$ cat config.mk
export PLATFORM = asap7
export DESIGN_NAME = muldiv_unit
export DESIGN_NICKNAME = d
export VERILOG_FILES = /design/src/rtl/muldiv_unit.sv
export SDC_FILE = /design/constraint.sdc
export NUM_CORES = 1
export LEC_CHECK = 0
export BUFFER_PORTS_ARGS = -buffer_cell BUFx3_ASAP7_75t_R
export CORE_MARGIN = 1.5
export CORE_UTILIZATION = 40
export CORNER = BC
export CTS_BUF_LIST = BUFx16f_ASAP7_75t_R
export DETAILED_ROUTE_END_ITERATION = 12
export HOLD_SLACK_MARGIN = 12.0
export PLACE_DENSITY_LB_ADDON = 0.08
export SKIP_CTS_REPAIR_TIMING = 1
export SLEW_MARGIN = 20
export SYNTH_ARGS = -nofsm -noshare
export SYNTH_HDL_FRONTEND = slang
export SYNTH_SLANG_ARGS = --single-unit
$ cat constraint.sdc
# times in ps, capacitances in fF
create_clock -name clk -period 580 [get_ports clk]
set_input_delay 29 -clock clk [delete_from_list [all_inputs] [get_ports clk]]
set_output_delay 29 -clock clk [all_outputs]
set_load 5 [all_outputs]
$ cat src/rtl/muldiv_unit.sv
// muldiv_unit: iterative RV32M multiply/divide unit for the execute stage.
// Each operation takes one radix-2 step per clock, so latency is fixed:
// busy for DATA_WIDTH cycles, then done pulses for one cycle with Result.
//
// Ports:
//   clk       system clock, rising edge
//   rst       synchronous, active-high reset
//   start     request a new operation (accepted only when not busy)
//   flush     abandon the current operation (beats start)
//   MulDivOp  RV32M funct3: MUL, MULH, MULHSU, MULHU, DIV, DIVU, REM, REMU
//   SrcA      rs1 operand (multiplicand / dividend)
//   SrcB      rs2 operand (multiplier / divisor)
//   busy      high while an operation is in progress
//   done      one-cycle pulse when Result becomes valid
//   Result    result, held until the next accepted operation completes
module muldiv_unit #(
  parameter int DATA_WIDTH = 32
) (
  input  logic                  clk,
  input  logic                  rst,
  input  logic                  start,
  input  logic                  flush,
  input  logic [2:0]            MulDivOp,
  input  logic [DATA_WIDTH-1:0] SrcA,
  input  logic [DATA_WIDTH-1:0] SrcB,
  output logic                  busy,
  output logic                  done,
  output logic [DATA_WIDTH-1:0] Result
);

  localparam int W  = DATA_WIDTH;
  localparam int CW = $clog2(W);

  typedef enum logic [1:0] {IDLE, CALC, DONE} state_t;

  state_t          state, state_next;
  logic [2:0]      op;
  logic [W-1:0]    addend;
  logic [2*W-1:0]  acc, acc_next;
  logic [CW-1:0]   count;
  logic            neg_a, neg_x, b_zero;
  logic            accept, last_step;
  logic            a_signed, b_signed, a_neg_in, b_neg_in;
  logic [W-1:0]    a_mag_in, b_mag_in;
  logic [W:0]      mul_sum, div_shift, div_diff;
  logic [2*W-1:0]  prod;
  logic [W-1:0]    quo, rem, final_value;

  assign last_step = (count == CW'(W - 1));

  // Operand signedness from funct3; A is unsigned only for MULHU/DIVU/REMU,
  // B is signed only for MUL/MULH/DIV/REM.
  always_comb begin
    a_signed = ~(MulDivOp[0] & (MulDivOp[1] | MulDivOp[2]));
    b_signed = MulDivOp[2] ? ~MulDivOp[0] : ~MulDivOp[1];
    a_neg_in = a_signed & SrcA[W-1];
    b_neg_in = b_signed & SrcB[W-1];
    a_mag_in = a_neg_in ? -SrcA : SrcA;
    b_mag_in = b_neg_in ? -SrcB : SrcB;
  end

  // acc holds {high, low} of the product while multiplying and
  // {remainder, quotient} while dividing; addend is the multiplicand
  // or the divisor magnitude respectively.
  always_comb begin
    mul_sum   = {1'b0, acc[2*W-1:W]} + {1'b0, (acc[0] ? addend : {W{1'b0}})};
    div_shift = {acc[2*W-1:W], acc[W-1]};
    div_diff  = div_shift - {1'b0, addend};
    acc_next  = {mul_sum, acc[W-1:1]};
    if (op[2]) begin
      if (div_diff[W])
        acc_next = {div_shift[W-1:0], acc[W-2:0], 1'b0};
      else
        acc_next = {div_diff[W-1:0], acc[W-2:0], 1'b1};
    end
  end

  // Sign fix-up of the final step. A zero divisor naturally leaves the
  // dividend in the remainder, but the quotient must bypass sign fix-up.
  always_comb begin
    prod        = neg_x ? -acc_next : acc_next;
    quo         = acc_next[W-1:0];
    rem         = acc_next[2*W-1:W];
    final_value = prod[2*W-1:W];
    case (op)
      3'b000:         final_value = prod[W-1:0];
      3'b100, 3'b101: final_value = b_zero ? {W{1'b1}} : (neg_x ? -quo : quo);
      3'b110, 3'b111: final_value = neg_a ? -rem : rem;
      default:        final_value = prod[2*W-1:W];
    endcase
  end

  always_ff @(posedge clk) begin
    if (rst) state <= IDLE;
    else     state <= state_next;
  end

  always_comb begin
    state_next = state;
    busy       = 1'b0;
    done       = 1'b0;
    accept     = 1'b0;
    case (state)
      IDLE, DONE: begin
        done = (state == DONE);
        if (start && !flush) begin
          accept     = 1'b1;
          state_next = CALC;
        end else begin
          state_next = IDLE;
        end
      end
      CALC: begin
        busy = 1'b1;
        if (flush)          state_next = IDLE;
        else if (last_step) state_next = DONE;
      end
      default: state_next = IDLE;
    endcase
  end

  always_ff @(posedge clk) begin
    if (rst) begin
      op     <= 3'b000;
      addend <= '0;
      acc    <= '0;
      count  <= '0;
      neg_a  <= 1'b0;
      neg_x  <= 1'b0;
      b_zero <= 1'b0;
      Result <= '0;
    end else if (accept) begin
      op     <= MulDivOp;
      addend <= MulDivOp[2] ? b_mag_in : a_mag_in;
      acc    <= {{W{1'b0}}, (MulDivOp[2] ? a_mag_in : b_mag_in)};
      count  <= '0;
      neg_a  <= a_neg_in;
      neg_x  <= a_neg_in ^ b_neg_in;
      b_zero <= (SrcB == '0);
    end else if (state == CALC && !flush) begin
      acc   <= acc_next;
      count <= count + 1'b1;
      if (last_step) Result <= final_value;
    end
  end

endmodule

==> flow_metrics.py, run 1 <==
metrics = {
    "timing": {
        "worst_pin_slew_ps": 267,
        "fin_ws_ps": 37.5,
        "fin_worst_skew_ps": 8.93,
        "fin_worst_hold_slack_ps": 11.6,
        "hold_viol": 0,
        "max_freq_ghz": 1.84,
        "slew_violations": 0,
        "grt_setup_unrepaired": "false",
        "tns_ps": 0,
        "fin_crit_sh_pct": 93.5,
        "slew-limit-headroom_pct": 16.6,
        "setup_viol": 0,
        "fin_crit_ps": 542,
    },
    "job": {
        "drv_cap": 0,
    },
    "synth": {
        "yosys_most_used_dff": "DFFHQNx1",
        "synth_cells": 2337,
        "avgSynthCellArea_sq_um": 0.118,
        "synth_warnings": 1,
        "synth_top_cells_by_area": "DFFHQNx1 (15%), XNOR2x2 (11%), AO21x1 (6.4%)",
        "yosysTopAreaCell": "DFFHQNx1",
        "synth_top_area_share_pct": 15.0,
        "synth_nets": 2410,
        "synthArstFlopShare_pct": 0,
        "synth-seq-area-share_pct": 15.0,
        "synth_seq_cells": 141,
        "syn_area_sq_um": 275,
        "yosysUniqueCellTypes": 49,
    },
    "critical_path": {
        "required_ps": 629,
        "end_kind": "flop",
        "critPathLaunchType": "flop",
        "worstPathArrival_ps": 591,
        "critical_path.max_fanout": 20,
        "worstSetupPathType": "flop to flop",
        "rr_worst_depth": 18,
    },
    "clock_network": {
        "root_buffer": "BUFx16f",
        "h-tree-depth": 4,
        "max-clock-path-buffers": 2,
        "cts_made_buffers": 17,
        "clk_latency_ps": 54,
        "clkSinkCount": 141,
        "cts_tree": "built",
        "clkTransAtPathRegs_ps": 14,
    },
    "placement": {
        "place_area_sq_um": 283,
        "gp_congestion": 0.611,
        "dp.final_hpwl_mm": 6.84,
        "dp_slack_ps": 37.6,
        "port_buffers": 104,
    },
    "grt": {
        "track_usage_pct": 12.0,
        "grt_pass1_vias": 19400,
        "grt_max_degree": 117,
        "grt_pass1_wl_mm": 12.5,
        "grt-ovfl-total": 0,
    },
    "route": {
        "routed_via_density": 8.89,
        "drt-wirelength-per-cell_microns": 3.39,
        "wl_m2_mm": 3.56,
        "wl_m4_microns": 870,
        "vias": 23100,
        "ant_nets": 0,
        "drc": 0,
        "wl_m3_mm": 4.22,
        "wl_mm": 8.80,
        "drt_iter0_drc": 687,
        "first_pass_iters": 5,
    },
    "floorplan": {
        "fp-row-count": 96,
        "die_w_microns": 29.2,
        "fp.coreArea_sq_um": 679,
        "start_util_pct": 40.5,
        "ios": 105,
        "die-area_sq_um": 854,
        "fp.dieH_microns": 29.2,
    },
    "finish": {
        "drive_gt1_share_pct": 45.7,
        "layout_commonest_cell": "AO21x1",
        "stdcell_area_sq_um": 293,
        "postLayoutCoreUtil_pct": 43.1,
        "nets": 2414,
        "layout-area-overhead-vs-synth_pct": 6.40,
        "final_cell_mix": "AO21x1 (201), XNOR2x2 (196), AND2x2 (188)",
        "diodes": 0,
        "fillers": 3595,
    },
    "power_and_ir_drop": {
        "ir_drop_uv": 3640,
        "clkPwrFrac_pct": 30.4,
        "p_leak_nw": 213,
        "p_comb_share_pct": 45.8,
        "powerDensity_mw_per_mm2": 6050,
        "p_switching_mw": 0.666,
        "seqPwrFrac_pct": 23.9,
        "cellInternalPower_mw": 1.10,
        "switching_share_pct": 37.6,
    },
    "worst_hold_path": {
        "hold_path_class": "input pin to flop",
        "hold-path-cell-count": 4,
    },
    "run_status": {
        "outcome": "completed",
    },
}
## per-stage QoR
step | instances | total power [mW]
global route | 2595 | 1.81
global placement | 2556 | 1.23
finish | 2595 | 1.77
CTS | 2588 | 1.77
floorplan | 2337 | 1.12
detailed placement | 2556 | 1.23
## path summary, 6_finish.rpt
kind / end / from / slack, ps
max: Result[27]$_SDFFE_PP0P_ / addend[0]$_SDFFE_PP0P_ / 38
min: acc[13]$_SDFFE_PP0P_ / SrcA[13] / 12
max reg2reg: Result[27]$_SDFFE_PP0P_ / addend[0]$_SDFFE_PP0P_ / 38
min reg2reg: Result[0]$_SDFFE_PP0P_ / Result[0]$_SDFFE_PP0P_ / 41
## per-layer routing
metal / track usage (%) / vias to the layer above / part of all wire [%]
M1: - / 8418 / -
M2: 28.9 / 13100 / 40
M3: 23.7 / 1450 / 48
M4: 3.49 / 103 / 9.9
M5: 1.96 / 0 / 1.6
M6: 0 / 0 / 0
M7: 0 / - / 0
## cell usage after synthesis, types with 4 or more instances
library cell and n:
AND2x2 188, AND3x1 96, AND4x1 41, AND5x1 8, AND5x2 5, AO211x2 8
AO21x1 201, AO221x1 69, AO22x1 11, AO31x2 14, AO32x1 12, AOI211x1 32
AOI21x1 50, AOI221x1 16, AOI22x1 5, BUFx2 179, BUFx3 8, DFFHQNx1 141
INVx1 127, MAJx2 35, NAND2x1 149, NAND3x1 7, NOR2x1 112, NOR3x1 9
OA211x2 134, OA21x2 117, OA22x2 19, OA31x2 15, OAI21x1 30, OAI22x1 4
OR2x2 69, OR3x1 92, OR4x1 39, OR5x1 22, XNOR2x1 4, XNOR2x2 196
XOR2x2 51
## cells by family (layout without fill, tap and decap cells)
kind of cell | after synthesis | count (layout) | synth area share (%)
simple gates | 840 | 840 | 28.3
xor+xnor | 254 | 254 | 14.9
compound gates | 747 | 747 | 32.9
buf+inv | 318 | 335 | 7.19
flops | 141 | 141 | 15.0
fa+ha+maj | 37 | 37 | 1.82
## registers in the layout (all words and copies together) (netlist names)
name,flops
op,3
count,5
acc,64
state,2
Result,32
addend,32
neg_a,1
b_zero,1
neg_x,1
## final cells by class
cell class | count | area (sq um) | share of cell area, %
repair buffers | 175 | 16.1 | 5.50
multi-input cells | 1878 | 214 | 73.2
well taps | 241 | 7.03 | 2.40
clock buffers | 19 | 6.09 | 2.08
flip-flops and latches | 141 | 41.2 | 14.1
clock inverters | 13 | 2.45 | 0.837
inverters | 128 | 5.63 | 1.92
## power by group through the flow
| stage | clock (mW) | sequential [mW] | combinational (mW) |
|---|---|---|---|
| 2_1_floorplan | 0 | 0.416 | 0.703 |
| 4_1_cts | 0.542 | 0.422 | 0.801 |
| 6_report | 0.537 | 0.422 | 0.810 |
| 3_3_place_gp | 0 | 0.433 | 0.798 |
| 5_1_grt | 0.554 | 0.424 | 0.836 |
| 3_5_place_dp | 0 | 0.433 | 0.800 |
## critical path: stages (launching register included)
cell and delay, ps:
DFFHQNx1 47, INVx1 18, AND2x2 20, FAx1 18
MAJx2 27, OA211x2 27, OA211x2 27, OA211x2 30
OAI21x1 16, AO211x2 50, BUFx6f 29, AND4x1 26
OA31x2 31, AND4x2 42, AND5x2 32, AO31x2 17
XNOR2x2 25, AO221x1 21, OA211x2 26
No activity file was read; power rests on OpenSTA's default activity.
==> run 2, diff against run 1 <==
CELL_PAD_IN_SITES_DETAIL_PLACEMENT = 0   (was unset)
CELL_PAD_IN_SITES_GLOBAL_PLACEMENT = 1   (was unset)
GPL_ROUTABILITY_DRIVEN = 0   (was unset)
PLACE_DENSITY = 0.71   (was unset)
PLACE_DENSITY_LB_ADDON = unset   (was 0.08)
==> run 2 against run 1 <==
Hold slack better by 1.8 ps. Setup slack better by 1.4 ps. First-iteration DRC count down 14%. Power down 0.58%. Highest routed layer unchanged.
==> flow_metrics.py, run 2 (same netlist as run 1, synthesis figures left out) <==
metrics = {
    "placement": {
        "dp.final_hpwl_mm": 6.43,
        "post-place-cells": 2541,
        "dp_slack_ps": 42.9,
        "port_buffers": 104,
        "place_area_sq_um": 282,
    },
    "worst_hold_path": {
        "min_to": "addend[23]$_SDFFE_PP0P_",
        "hold_path_class": "input pin to flop",
        "hp-start": "SrcB[23]",
        "hold-path-cell-count": 4,
    },
    "clock_network": {
        "h-tree-depth": 4,
        "max-clock-path-buffers": 2,
        "cts_tree": "built",
        "cts_made_buffers": 17,
        "clkTransAtPathRegs_ps": 10,
        "clkSinkCount": 141,
        "root_buffer": "BUFx16f",
        "clk_latency_ps": 56,
    },
    "finish": {
        "nets": 2400,
        "fillers": 3535,
        "reg_top3": "acc x64, Result x32, addend x32",
        "final_cell_mix": "AO21x1 (201), XNOR2x2 (196), AND2x2 (188)",
        "diodes": 0,
        "stdcell_area_sq_um": 290,
        "layout_commonest_cell": "AO21x1",
        "drive_gt1_share_pct": 45.4,
        "final_cells": 2580,
        "largest_reg_flops": 64,
        "layout-area-overhead-vs-synth_pct": 5.42,
        "largest-register": "acc",
    },
    "grt": {
        "m2_usage_pct": 26.0,
        "grt_pass1_vias": 19400,
        "grt_busiest_layer": "M2",
        "grt_max_degree": 75,
        "grt_pass1_wl_mm": 11.9,
        "m4_usage_pct": 3.62,
        "use_m3_pct": 22.9,
        "grt-ovfl-total": 0,
        "track_usage_pct": 11.2,
    },
    "critical_path": {
        "crit_path_start": "acc[0]$_SDFFE_PP0P_",
        "crit_chain": "BUFx6f -> OR4x1 -> AO33x2 -> OR3x1 -> OA211x2 -> NAND2x1 -> AO21x1 -> XNOR2x2 -> OA22x2 -> AND3x1 -> AND4x1 -> AND5x2 -> OR3x1 -> AO31x2 -> AO32x2",
        "r2r_slack_ps": 39,
        "critical_path.slowest_cell": "DFFHQNx2",
        "rr_worst_depth": 15,
        "worstSetupPathType": "flop to flop",
        "r2r_end": "Result[31]$_SDFFE_PP0P_",
        "path_common_cell": "OR3x1",
        "critical_path_buf_inv_count": 1,
        "regToRegStartpoint": "acc[0]$_SDFFE_PP0P_",
        "required_ps": 624,
        "critical_path.max_fanout": 74,
        "crit_family": "simple AND/OR/NAND/NOR gates",
        "cpPeakStageDelay_ps": 58,
        "worstPathArrival_ps": 585,
        "end_kind": "flop",
        "critPathLaunchType": "flop",
    },
    "timing": {
        "hold_viol": 0,
        "fin_ws_ps": 39.0,
        "tns_ps": 0,
        "setup_viol": 0,
        "fin_crit_ps": 541,
        "grt_setup_unrepaired": "false",
        "fin_worst_skew_ps": 14.1,
        "slew-limit-headroom_pct": 28.2,
        "max_freq_ghz": 1.85,
        "worst_pin_slew_ps": 230,
        "slew_violations": 0,
        "fin_worst_hold_slack_ps": 13.4,
        "fin_crit_sh_pct": 93.3,
    },
    "route": {
        "ant_nets": 0,
        "first_pass_iters": 5,
        "drc": 0,
        "vias": 22900,
        "wl_mm": 8.26,
        "drt_iter0_drc": 588,
        "routed_via_density": 8.88,
        "drt-wirelength-per-cell_microns": 3.20,
    },
    "floorplan": {
        "fp.coreArea_sq_um": 679,
        "fp-row-count": 96,
        "fp.dieH_microns": 29.2,
        "start_util_pct": 40.5,
        "die_w_microns": 29.2,
        "die-area_sq_um": 854,
        "ios": 105,
    },
    "power_and_ir_drop": {
        "cellInternalPower_mw": 1.12,
        "powerDensity_mw_per_mm2": 6070,
        "p_switching_mw": 0.636,
        "switching_share_pct": 36.1,
        "p_leak_nw": 210,
        "p_comb_share_pct": 45.4,
        "ir_drop_uv": 4200,
        "clkPwrFrac_pct": 30.4,
        "seqPwrFrac_pct": 24.3,
    },
    "job": {
        "drv_cap": 0,
    },
    "run_status": {
        "outcome": "completed",
    },
}
## run 2: changes by cell type in the layout (fill, tap and decap cells not counted), sizes merged
cell	change
BUF	-12
CKINVDC	-4
INV	+1
## run 2: worst reg2reg max path: stages (launching register included)
cell	delay (ps)
DFFHQNx2	58
BUFx6f	30
OR4x1	114
AO33x2	36
OR3x1	21
OA211x2	26
NAND2x1	21
AO21x1	20
XNOR2x2	22
OA22x2	25
AND3x1	34
AND4x1	37
AND5x2	37
OR3x1	16
AO31x2	16
AO32x2	20
## run 2: power groups by stage
stage          clock network, mW  logic, mW  registers [mW]
2_1_floorplan                  0      0.703           0.416
3_3_place_gp                   0      0.781           0.436
3_5_place_dp                   0      0.785           0.436
4_1_cts                    0.537      0.786           0.426
5_1_grt                    0.552      0.820           0.427
6_report                   0.535      0.798           0.427
## run 2: area by class of cell
cell class | instances | area (sq um) | share of cell area (%)
well taps | 241 | 7.03 | 2.42
multi-input cells | 1878 | 214 | 73.9
flip-flops and latches | 141 | 41.2 | 14.2
repair buffers | 161 | 14.2 | 4.90
inverters | 128 | 5.63 | 1.94
clock inverters | 10 | 1.04 | 0.357
clock buffers | 21 | 6.74 | 2.32
## run 2: worst max path at each step
| stage | to | slack [ps] | cells past startpoint |
|---|---|---|---|
| global route | Result[27]$_SDFFE_PP0P_ | 33 | 18 |
| floorplan | Result[31]$_SDFFE_PP0P_ | 5 | 22 |
| detailed placement | Result[27]$_SDFFE_PP0P_ | 43 | 18 |
| global placement | Result[27]$_SDFFE_PP0P_ | 47 | 18 |
| finish | Result[31]$_SDFFE_PP0P_ | 39 | 15 |
| CTS | Result[27]$_SDFFE_PP0P_ | 50 | 18 |
## run 2: routing by layer
| layer | wire (microns) | part of all wire, % | vias up |
|---|---|---|---|
| M1 | - | - | 8390 |
| M5 | 116 | 1.4 | 0 |
| M7 | 0 | 0 | - |
| M2 | 3200 | 39 | 12900 |
| M3 | 4070 | 49 | 1517 |
| M6 | 0 | 0 | 0 |
| M4 | 877 | 11 | 114 |
## run 2: metrics by stage
stage                     power (mW)  util (%)
after floorplan                 1.12         -
after global placement          1.22      41.5
after detailed placement        1.22      41.5
after CTS                       1.75      42.6
after global routing            1.80      42.7
final                           1.76      42.7
==> run 3, diff against run 2 <==
CAP_MARGIN = 20   (was unset)
CELL_PAD_IN_SITES_DETAIL_PLACEMENT = unset   (was 0)
CELL_PAD_IN_SITES_GLOBAL_PLACEMENT = unset   (was 1)
PLACE_DENSITY = 0.58   (was 0.71)
SLEW_MARGIN = unset   (was 20)
==> run 3 against run 2 <==
Cell count rose by 0.23%. Via count rose by 0.86%. Final area rose by 0.34%. Register-to-register slack barely moved. Non-clock buffer count rose by 5. Largest power group unchanged. Highest routed layer is now M6.
==> flow_metrics.py, run 3 (same netlist as run 1, synthesis figures left out) <==
metrics = {
    "run_status": {
        "outcome": "completed",
    },
    "worst_hold_path": {
        "min_to": "acc[30]$_SDFFE_PP0P_",
        "hp-start": "SrcA[30]",
        "hold_path_class": "input pin to flop",
        "hold-path-cell-count": 4,
    },
    "finish": {
        "layout_commonest_cell": "AO21x1",
        "drive_gt1_share_pct": 45.5,
        "largest_reg_flops": 64,
        "fillers": 3506,
        "reg_top3": "acc x64, Result x32, addend x32",
        "layout-area-overhead-vs-synth_pct": 5.79,
        "nets": 2405,
        "largest-register": "acc",
        "diodes": 0,
        "final_cell_mix": "AO21x1 (201), XNOR2x2 (196), AND2x2 (188)",
    },
    "critical_path": {
        "worstSetupPathType": "flop to flop",
        "r2r_end": "Result[31]$_SDFFE_PP0P_",
        "critical_path.max_fanout": 16,
        "end_kind": "flop",
        "critPathLaunchType": "flop",
        "r2r_slack_ps": 40,
        "regToRegStartpoint": "addend[0]$_SDFFE_PP0P_",
        "worstPathArrival_ps": 581,
        "rr_worst_depth": 18,
        "required_ps": 620,
    },
    "placement": {
        "dp.final_hpwl_mm": 6.57,
        "port_buffers": 104,
    },
    "route": {
        "first_pass_iters": 4,
        "drt-wirelength-per-cell_microns": 3.24,
        "drt_iter0_drc": 491,
        "routed_via_density": 8.94,
        "vias": 23100,
        "wl_mm": 8.37,
        "ant_nets": 0,
        "drc": 0,
    },
    "clock_network": {
        "clkSinkCount": 141,
        "max-clock-path-buffers": 2,
        "root_buffer": "BUFx16f",
        "clk_latency_ps": 54,
        "cts_made_buffers": 17,
        "h-tree-depth": 4,
        "cts_tree": "built",
        "clkTransAtPathRegs_ps": 11,
    },
    "floorplan": {
        "die-area_sq_um": 854,
        "fp.coreArea_sq_um": 679,
        "fp.dieH_microns": 29.2,
        "die_w_microns": 29.2,
        "start_util_pct": 40.5,
        "ios": 105,
        "fp-row-count": 96,
    },
    "power_and_ir_drop": {
        "ir_drop_uv": 3940,
        "powerDensity_mw_per_mm2": 6060,
        "p_leak_nw": 210,
    },
    "grt": {
        "grt_pass1_wl_mm": 12.0,
        "grt_pass1_vias": 19600,
        "track_usage_pct": 11.3,
        "grt_max_degree": 83,
        "grt-ovfl-total": 0,
    },
    "timing": {
        "fin_crit_ps": 540,
        "slew-limit-headroom_pct": 27.7,
        "grt_setup_unrepaired": "false",
        "slew_violations": 0,
        "worst_pin_slew_ps": 231,
        "fin_worst_skew_ps": 9.03,
        "fin_crit_sh_pct": 93.2,
        "max_freq_ghz": 1.85,
        "fin_worst_hold_slack_ps": 16.0,
        "setup_viol": 0,
        "tns_ps": 0,
        "hold_viol": 0,
    },
    "job": {
        "drv_cap": 0,
    },
}
## run 3: power by group
group          switching [mW]  internal [mW]  leakage [nW]
Sequential             0.0315          0.393          23.2
Clock                   0.207          0.330          7.42
Combinational           0.411          0.392           180
## run 3: per-stage QoR
stage	utilization (%)	cells	setup slack, ps	area [sq um]	total power [mW]
2_1_floorplan	-	2337	5.16	275	1.12
3_3_place_gp	41.6	2546	50.5	282	1.22
3_5_place_dp	41.6	2546	45.2	282	1.22
4_1_cts	42.8	2578	46.7	290	1.75
5_1_grt	42.8	2586	28.3	291	1.80
6_report	42.8	2586	39.7	291	1.76
## run 3: area by class of cell
type	count	area, sq um	area share (%)
well taps	241	7.03	2.42
repair buffers	166	14.8	5.07
clock buffers	20	6.42	2.21
multi-input cells	1878	214	73.6
inverters	128	5.63	1.93
flip-flops and latches	141	41.2	14.2
clock inverters	12	1.79	0.617
## run 3: how the worst max path moves through the flow
stage	startpoint	to	slack, ps	depth (start not counted)
2_1_floorplan	acc[0]$_SDFFE_PP0P_	Result[31]$_SDFFE_PP0P_	5	22
3_3_place_gp	addend[0]$_SDFFE_PP0P_	Result[31]$_SDFFE_PP0P_	50	18
3_5_place_dp	addend[0]$_SDFFE_PP0P_	Result[31]$_SDFFE_PP0P_	45	18
4_1_cts	addend[0]$_SDFFE_PP0P_	Result[24]$_SDFFE_PP0P_	47	18
5_1_grt	addend[0]$_SDFFE_PP0P_	Result[18]$_SDFFE_PP0P_	28	18
6_report	addend[0]$_SDFFE_PP0P_	Result[31]$_SDFFE_PP0P_	40	18
## run 3: worst max-delay path, cell delays in order (launching register included)
cell and delay [ps]:
DFFHQNx1 47, INVx1 19, AND2x2 20, FAx1 18, MAJx2 27, OA211x2 27
OA211x2 28, OA211x2 29, OAI21x1 15, AO211x2 42, BUFx3 33, OA21x2 22
AO22x1 31, AND3x1 35, AND4x1 37, AND5x2 36, AOI211x1 19, AOI21x1 14
AO32x2 21
## run 3: routing by layer
metal  vias up  routed length (microns)  GRT usage (%)
M1        8399                        -              -
M2       13100                     3240           26.4
M3        1536                     4080           23.0
M4         122                      915           3.64
M5           3                      137           1.87
M6           0                        2              0
M7           -                        0              0
